File: config.mk
export PLATFORM = asap7
export DESIGN_NAME = pipe_hazard_ctrl
export DESIGN_NICKNAME = d
export VERILOG_FILES = /design/src/rtl/pipe_hazard_ctrl.sv
export SDC_FILE = /design/constraint.sdc
export NUM_CORES = 1
export LEC_CHECK = 0
export BUFFER_PORTS_ARGS = -buffer_cell BUFx4_ASAP7_75t_R
export CORE_MARGIN = 1.2
export CORE_UTILIZATION = 51
export CORNER = TC
export CTS_BUF_LIST = BUFx8_ASAP7_75t_R
export DETAILED_ROUTE_END_ITERATION = 8
export PLACE_DENSITY = 0.87
export SLEW_MARGIN = 20
export SYNTH_ARGS = -nofsm -noshare
export SYNTH_HDL_FRONTEND = slang
export SYNTH_SLANG_ARGS = --single-unit
File: constraint.sdc
# times in ps, capacitances in fF
create_clock -name clk -period 250 [get_ports clk]
set_input_delay 50 -clock clk [delete_from_list [all_inputs] [get_ports clk]]
set_output_delay 50 -clock clk [all_outputs]
set_load 0.5 [all_outputs]
File: src/rtl/pipe_hazard_ctrl.sv
// pipe_hazard_ctrl
//   Hazard and interrupt-entry controller for a short in-order pipeline.
//   - Operand forwarding select for the two decode-stage sources
//     (priority EX > MEM > WB; WB is optional through FWD_WB).
//   - Load-use stall, and taken-branch flush that overrides the stall.
//   - Interrupt entry sequencer IDLE -> DRAIN -> PUSH -> VECTOR -> ISR,
//     which leaves ISR when an RTI retires from decode.
//
// Ports
//   clk, reset                  clock; synchronous active-high reset
//   intr_req                    level interrupt request
//   id_valid/use_a/use_b/is_rti decode-stage qualifiers
//   id_rs_a, id_rs_b            decode source register addresses
//   ex_valid/reg_write/mem_read/branch_taken   execute-stage status
//   ex_rd, mem_rd, wb_rd        destination register per stage
//   mem_reg_write, wb_reg_write write enables per stage
//   stall_f, stall_d            hold fetch / decode registers
//   flush_d, flush_ex, flush_m  bubble the decode / execute / memory slot
//   fwd_a_sel, fwd_b_sel        0=regfile 1=EX 2=MEM 3=WB
//   intr_ack, pc_push, flag_save, vec_load, flag_restore  one-cycle pulses
//   intr_active                 high from vector load until RTI retires
//   state_dbg                   current interrupt FSM state (debug)
module pipe_hazard_ctrl #(
  parameter int RAW    = 2,
  parameter int DRAIN  = 3,
  parameter int FWD_WB = 1
) (
  input  logic           clk,
  input  logic           reset,
  input  logic           intr_req,
  input  logic           id_valid,
  input  logic           id_use_a,
  input  logic           id_use_b,
  input  logic           id_is_rti,
  input  logic [RAW-1:0] id_rs_a,
  input  logic [RAW-1:0] id_rs_b,
  input  logic           ex_valid,
  input  logic           ex_reg_write,
  input  logic           ex_mem_read,
  input  logic           ex_branch_taken,
  input  logic [RAW-1:0] ex_rd,
  input  logic [RAW-1:0] mem_rd,
  input  logic [RAW-1:0] wb_rd,
  input  logic           mem_reg_write,
  input  logic           wb_reg_write,
  output logic           stall_f,
  output logic           stall_d,
  output logic           flush_d,
  output logic           flush_ex,
  output logic           flush_m,
  output logic [1:0]     fwd_a_sel,
  output logic [1:0]     fwd_b_sel,
  output logic           intr_ack,
  output logic           pc_push,
  output logic           flag_save,
  output logic           vec_load,
  output logic           flag_restore,
  output logic           intr_active,
  output logic [2:0]     state_dbg
);

  typedef enum logic [2:0] {
    S_IDLE   = 3'd0,
    S_DRAIN  = 3'd1,
    S_PUSH   = 3'd2,
    S_VECTOR = 3'd3,
    S_ISR    = 3'd4
  } state_t;

  localparam logic [2:0] DRAIN_LD = 3'(DRAIN);
  localparam logic       WB_EN    = (FWD_WB != 0);

  state_t     state;
  logic       pending;
  logic [2:0] count;

  // ---------------- hazard detection (combinational) ----------------
  logic use_a, use_b;
  logic ex_hit_a, ex_hit_b, mem_hit_a, mem_hit_b, wb_hit_a, wb_hit_b;
  logic load_use, branch, hazard_stall, rti_fire, irq_take;

  // Branch status is qualified by ex_valid so an empty EX slot never flushes.
  assign branch = ex_valid & ex_branch_taken;
  assign use_a  = id_valid & id_use_a;
  assign use_b  = id_valid & id_use_b;

  // A load in EX has no data yet, so it is never a forwarding source.
  assign ex_hit_a  = ex_reg_write & ~ex_mem_read & (ex_rd == id_rs_a);
  assign ex_hit_b  = ex_reg_write & ~ex_mem_read & (ex_rd == id_rs_b);
  assign mem_hit_a = mem_reg_write & (mem_rd == id_rs_a);
  assign mem_hit_b = mem_reg_write & (mem_rd == id_rs_b);
  assign wb_hit_a  = WB_EN & wb_reg_write & (wb_rd == id_rs_a);
  assign wb_hit_b  = WB_EN & wb_reg_write & (wb_rd == id_rs_b);

  function automatic logic [1:0] pick(input logic used, input logic ex_h,
                                      input logic mem_h, input logic wb_h);
    logic [1:0] sel;
    sel = 2'd0;
    if (used) begin
      if (ex_h)       sel = 2'd1;
      else if (mem_h) sel = 2'd2;
      else if (wb_h)  sel = 2'd3;
    end
    return sel;
  endfunction

  assign fwd_a_sel = pick(use_a, ex_hit_a, mem_hit_a, wb_hit_a);
  assign fwd_b_sel = pick(use_b, ex_hit_b, mem_hit_b, wb_hit_b);

  assign load_use = id_valid & ex_mem_read & ex_reg_write &
                    ((id_use_a & (ex_rd == id_rs_a)) |
                     (id_use_b & (ex_rd == id_rs_b)));

  // A taken branch squashes the decode instruction, so stalling it is moot.
  assign hazard_stall = load_use & ~branch;

  // Fetch stays frozen while draining and pushing, even under a branch:
  // the drain counter restarts instead so the redirected path also empties.
  assign stall_f  = hazard_stall | (state == S_DRAIN) | (state == S_PUSH);
  assign stall_d  = hazard_stall;
  assign flush_d  = branch | (state == S_DRAIN) | (state == S_VECTOR);
  assign flush_ex = branch | load_use;

  assign rti_fire  = id_valid & id_is_rti & ~stall_d;
  // A request seen in IDLE starts draining on the very next edge.
  assign irq_take  = pending | (intr_req & ~intr_active);
  assign state_dbg = state;

  // ---------------- interrupt entry FSM ----------------
  always_ff @(posedge clk) begin
    if (reset) begin
      state        <= S_IDLE;
      pending      <= 1'b0;
      count        <= 3'd0;
      intr_active  <= 1'b0;
      pc_push      <= 1'b0;
      flag_save    <= 1'b0;
      flush_m      <= 1'b0;
      vec_load     <= 1'b0;
      intr_ack     <= 1'b0;
      flag_restore <= 1'b0;
    end else begin
      pc_push      <= 1'b0;
      flag_save    <= 1'b0;
      flush_m      <= 1'b0;
      vec_load     <= 1'b0;
      intr_ack     <= 1'b0;
      flag_restore <= 1'b0;
      case (state)
        S_IDLE: begin
          if (intr_req && !intr_active) pending <= 1'b1;
          if (irq_take) begin
            state <= S_DRAIN;
            count <= DRAIN_LD;
          end
        end
        S_DRAIN: begin
          if (branch) begin
            count <= DRAIN_LD;
          end else if (count == 3'd1) begin
            state     <= S_PUSH;
            count     <= 3'd0;
            pc_push   <= 1'b1;
            flag_save <= 1'b1;
            flush_m   <= 1'b1;
          end else begin
            count <= count - 3'd1;
          end
        end
        S_PUSH: begin
          state    <= S_VECTOR;
          pending  <= 1'b0;
          vec_load <= 1'b1;
          intr_ack <= 1'b1;
        end
        S_VECTOR: begin
          state       <= S_ISR;
          intr_active <= 1'b1;
        end
        S_ISR: begin
          if (rti_fire) begin
            state        <= S_IDLE;
            intr_active  <= 1'b0;
            flag_restore <= 1'b1;
          end
        end
        default: state <= S_IDLE;
      endcase
    end
  end

endmodule
==> results.yml, run 1 <==
final_layout:
  post-route-util_pct: 83.7
  final_common_cell: "BUFx4"
  final_cell_mix: "BUFx4 (29), INVx1 (15), AND3x1 (11), DFFHQNx1 (10), NAND2x1 (9)"
  diodes: 0
  areaGrowthSynthToFinish_pct: 53.9
  layout-drive-gt1-share_pct: 53.5
  stdcell_count: 191
  layout.nets: 179
global_route:
  grtUsagem3_pct: 16.5
  grt_use_m2_pct: 13.9
  gr-total-overflow: 0
  grtUsagem4_pct: 3.73
  grt_max_degree: 11
  grt_pass1_wl_um: 566
  grt_pass1_vias: 1201
  grt.busiest_layer: "M3"
  grt_use_total_pct: 7.66
drt:
  via_per_inst: 6.03
  vias: 1151
  wl_um: 343
  drc: 0
  first_pass_iters: 2
  drtAntennaViolNets: 0
  avgRoutedWirePerCell_um: 1.80
  drtIter0Drc: 13
die:
  die_h_um: 7.53
  num_io_pins: 41
  num_rows: 18
  chipWidth_um: 7.53
  core_area_um2: 24.7
  dieArea_um2: 56.7
  start_util_pct: 54.4
timing:
  finalMaxSlewViolations: 0
  worst-slew-pin-transition_ps: 81.4
  rsz0062_at_grt: "true"
  finalSetupTns_ps: -14.3
  finClkSkew_ps: 0.985
  finalCriticalPeriod_ps: 254
  setup_ws_ps: -4.40
  finalCritPeriodShare_pct: 102
  max_freq_mhz: 3930
  setup_viol: 5
  slew_headroom_pct: 74.6
  finalHoldViolations: 0
clocking:
  cts-root-buf: "BUFx8"
  clk_pin_slew_ps: 11
  cts_hold_buf: 0
  cts_tree: "done"
  cts_buffers: 3
  clock_latency_ps: 42
  cts_sinks: 11
  cts.path.max_buffers: 2
  htree_levels: 1
hold_path:
  min_to: "count[1]$_SDFFE_PP0P_"
  hold_depth: 2
  hold_path.class: "input pin to flop"
  hold_start: "reset"
synth:
  synthCells: 109
  synth_area_per_cell_um2: 0.123
  syn-num-nets: 132
  yosysSeqAreaShare_pct: 23.9
  netlist_area_um2: 13.4
  yosys_register_bits: 11
  ys.flop_type: "DFFHQNx1"
  ys.warnings.count: 1
  async_flop_share_pct: 0
  ys_types: 30
run_status:
  violations: "negative setup slack"
  status: "complete, but fails checks"
worst_setup_path:
  slowest_delay_ps: 43
  path_class: "input pin to output port"
  crit_family: "compound AO/OA/AOI/OAI gates"
  endpoint_kind: "output port"
  reg2reg_from: "state_dbg[2]$_SDFFE_PP0P_"
  crit_buf_inv: 2
  r2r_cells: 4
  worst_setup_path_start_kind: "input pin"
  cp.required_ps: 200
  worst_ep_arrival_time_ps: 204
  r2r-end: "count[2]$_SDFFE_PP0P_"
  crit_path_max_fanout: 3
  crit_slowest_cell: "AO33x2"
  path_cells: "BUFx12f -> XNOR2x2 -> AO33x2 -> AND3x2 -> AO21x2 -> BUFx6f"
  rrSetupSlack_ps: 39
placed_design:
  dp_hpwl_um: 280
  dp_cells: 186
  placement.io_buffers: 40
  place_congestion: 0.501
power:
  power_leakage_nw: 20.7
  ir_drop_mv: 7.09
  power_density_mw_per_mm2: 9810
  fin_total_pwr_uw: 203
flow_run:
  cap_violations: 0
-- final cells by class --
| cell class | count | area [µm²] |
|---|---|---|
| clock inverters | 1 | 0.0437 |
| inverters | 17 | 0.816 |
| flip-flops and latches | 11 | 3.22 |
| clock buffers | 3 | 0.525 |
| multi-input cells | 75 | 8.92 |
| fillers | 101 | 4.01 |
| repair buffers | 48 | 6.08 |
| well taps | 36 | 1.05 |
-- worst register-to-register path, stage by stage, from the launching register on --
cell,delay [ps]
DFFHQNx1,83
INVx2,25
OR5x1,50
NAND2x1,12
OA211x2,28
-- logic make-up after synthesis --
group                     share of synthesized area, %
and+or+nand+nor                                   32.1
buffers and inverters                             9.66
AOI/OAI and AO/OA                                 18.8
xor gates and xnor gates                          15.5
DFF                                               23.9
-- metal layers --
| metal | routed length (µm) | vias to the layer above |
|---|---|---|
| M1 | - | 470 |
| M2 | 113 | 582 |
| M3 | 173 | 80 |
| M4 | 39 | 19 |
| M5 | 16 | 0 |
| M6 | 0 | 0 |
| M7 | 0 | - |
-- stage by stage --
stage                     hold slack [ps]  setup slack (ps)  cell area [µm²]
after floorplan                      45.7              31.4             13.4
after global placement               65.7             -20.6             18.9
after detailed placement             67.4             -22.9             18.9
after CTS                            27.8             -3.03             20.7
after global routing                 28.4             -7.69             20.7
final                                28.4             -4.40             20.7
-- synthesized netlist by cell type, drive strengths merged (2+ instances only) --
library cell  instances  area (µm²)
OR3                   4       0.350
AND2                  2       0.175
NOR3                  2       0.321
AND5                  2       0.408
OAI21                 2       0.233
AND4                  7       0.714
NAND2                 9       0.787
AO21                  7       0.627
OA211                 5       0.583
INV                  17       0.816
XOR2                  5       0.802
BUF                   6       0.481
NOR2                  2       0.175
XNOR2                 8        1.28
DFFHQN               11        3.21
AND3                 13        1.27
-- what timing repair did --
action	in CTS	in global routing
setup buffers	1	0
gates resized for setup	27	0
setup endpoints to repair	6	5
pin swaps	14	4
-- flip-flops by register name, indices dropped and copies added (netlist names) --
| name | cells |
|---|---|
| vec_load | 1 |
| intr_active | 1 |
| pending | 1 |
| state_dbg | 3 |
| count | 3 |
| flag_save | 1 |
| flag_restore | 1 |
-- power breakdown --
| part | internal, mW | switching (mW) | total, mW |
|---|---|---|---|
| sequential | 0.0587 | 0.00576 | 0.0645 |
| clock | 0.0413 | 0.0183 | 0.0596 |
| combinational | 0.0491 | 0.0293 | 0.0785 |
-- how the worst max path moves through the flow --
stage	cells past startpoint	startpoint	to
2_1_floorplan	4	id_rs_b[1]	stall_f
3_3_place_gp	6	ex_rd[1]	stall_f
3_5_place_dp	6	ex_rd[1]	stall_f
4_1_cts	6	ex_rd[0]	stall_f
5_1_grt	7	id_rs_a[1]	fwd_a_sel[1]
6_report	6	ex_rd[0]	stall_f
(Power assumes the default switching activity.)
==> run 2, diff against run 1 <==
- CORE_UTILIZATION: 51 -> 40
- PLACE_DENSITY: 0.87 -> 0.72
==> results.yml, run 2 (synthesis gave the netlist of run 1 again) <==
run_status:
  status: "complete, but fails checks"
  violations: "negative setup slack"
clocking:
  htree_levels: 1
  clk_pin_slew_ps: 12
  cts_sinks: 11
  cts_buffers: 3
  cts-root-buf: "BUFx8"
  cts_tree: "done"
  cts_hold_buf: 0
  cts.path.max_buffers: 2
  clock_latency_ps: 43
timing:
  worst-slew-pin-transition_ps: 81.5
  finalCriticalPeriod_ps: 255
  max_freq_mhz: 3930
  finalMaxSlewViolations: 0
  setup_viol: 2
  setup_ws_ps: -4.50
  slew_headroom_pct: 74.5
  rsz0062_at_grt: "true"
  finalCritPeriodShare_pct: 102
  finClkSkew_ps: 1.28
  hold_ws_ps: 27.8
  finalHoldViolations: 0
final_layout:
  fillers: 167
  post-route-util_pct: 66.9
  layout.nets: 182
  final_common_cell: "BUFx4"
  stdcell_count: 198
  layout-drive-gt1-share_pct: 54.4
  fin_area_um2: 20.7
  areaGrowthSynthToFinish_pct: 54.1
  final_cell_mix: "BUFx4 (29), INVx1 (15), AND3x1 (11), DFFHQNx1 (10)"
  diodes: 0
die:
  num_io_pins: 41
  die_h_um: 8.19
  dieArea_um2: 67.1
  num_rows: 20
  start_util_pct: 43.4
  core_area_um2: 30.9
  chipWidth_um: 8.19
placed_design:
  dp_cells: 190
  place_congestion: 0.473
  post_dp_cell_area_um2: 18.9
  dp_hpwl_um: 265
  placement.io_buffers: 40
worst_setup_path:
  worst_setup_path_start_kind: "input pin"
  cp.required_ps: 200
  path_class: "input pin to output port"
  r2r_cells: 4
  reg2reg_from: "state_dbg[2]$_SDFFE_PP0P_"
  worst_ep_arrival_time_ps: 205
  crit_path_max_fanout: 3
  endpoint_kind: "output port"
  rrSetupSlack_ps: 41
  r2r-end: "count[2]$_SDFFE_PP0P_"
drt:
  drc: 0
  m3_length_um: 141
  wirelength_m2_um: 112
  first_pass_iters: 3
  avgRoutedWirePerCell_um: 1.57
  via_per_inst: 5.96
  drtIter0Drc: 11
  m4WireLength_um: 35
  wl_um: 311
  vias: 1180
  drtAntennaViolNets: 0
power:
  power_density_mw_per_mm2: 9780
  power_leakage_nw: 20.6
  ir_drop_mv: 9.02
global_route:
  gr-total-overflow: 0
  grt_use_total_pct: 5.94
  grt_pass1_wl_um: 522
  grt_pass1_vias: 1179
  grt_max_degree: 11
flow_run:
  cap_violations: 0
hold_path:
  hold_path.class: "input pin to flop"
  hold_depth: 2
  min_to: "count[1]$_SDFFE_PP0P_"
  hold_start: "reset"
==> run 2: cell count changes in the layout (fill, tap and decap cells not counted), sizes merged <==
cell	delta
BUF	+3
==> run 2: report_power, final <==
group          internal [mW]  switching [mW]  total [mW]  leakage, nW
clock network         0.0413          0.0193      0.0606        0.742
logic                 0.0488          0.0289      0.0777         17.4
registers             0.0587         0.00539      0.0641         2.51
total                  0.149          0.0536       0.202         20.6
==> run 2: what timing repair did <==
item	in CTS	in global routing
pin swaps	13	3
resized for setup	22	1
gates cloned	0	0
setup buffers	1	3
setup endpoints to repair	6	5
==> run 2: how the worst max path moves through the flow <==
| stage | start | end | slack, ps | cells after the start |
|---|---|---|---|---|
| 6_report | id_rs_a[1] | stall_f | -5 | 6 |
| 5_1_grt | id_rs_a[1] | stall_f | -8 | 6 |
| 4_1_cts | id_rs_a[1] | stall_f | -4 | 6 |
| 3_5_place_dp | id_rs_b[1] | stall_f | -22 | 6 |
| 3_3_place_gp | id_rs_b[1] | stall_f | -21 | 6 |
| 2_1_floorplan | id_rs_b[1] | stall_f | 31 | 4 |
==> run 2: worst max-delay path, cell delays in order <==
cell	delay, ps
BUFx12f	12
XNOR2x2	36
AO33x2	42
AND3x2	20
AO21x2	26
BUFx6f	17
==> run 2: area by class of cell <==
class                      count  area [µm²]  share of cell area (%)
multi-input combinational     75        8.92                    43.1
timing repair buffer          51        5.99                    29.0
sequential                    11        3.22                    15.6
tap                           40        1.17                    5.64
inverter                      17       0.816                    3.95
clock buffer                   3       0.525                    2.54
clock inverter                 1      0.0437                   0.211
==> run 2: stage by stage <==
step / total power, mW / setup TNS (ps) / worst slack, ps
floorplan: 0.109 / 0 / 31.4
global placement: 0.136 / -88.8 / -21.2
detailed placement: 0.137 / -91.6 / -22.1
CTS: 0.201 / -5.92 / -3.73
global route: 0.209 / -22.6 / -7.52
finish: 0.202 / -6.26 / -4.50
==> run 2: metal layers <==
metal  up-vias  global-route usage, %  share of wire (%)
M1         476                      -                  -
M2         604                   11.4                 36
M3          78                   11.3                 45
M4          22                   3.59                 11
M5           0                   3.09                6.8
M6           0                      0                  0
M7           -                      0                  0
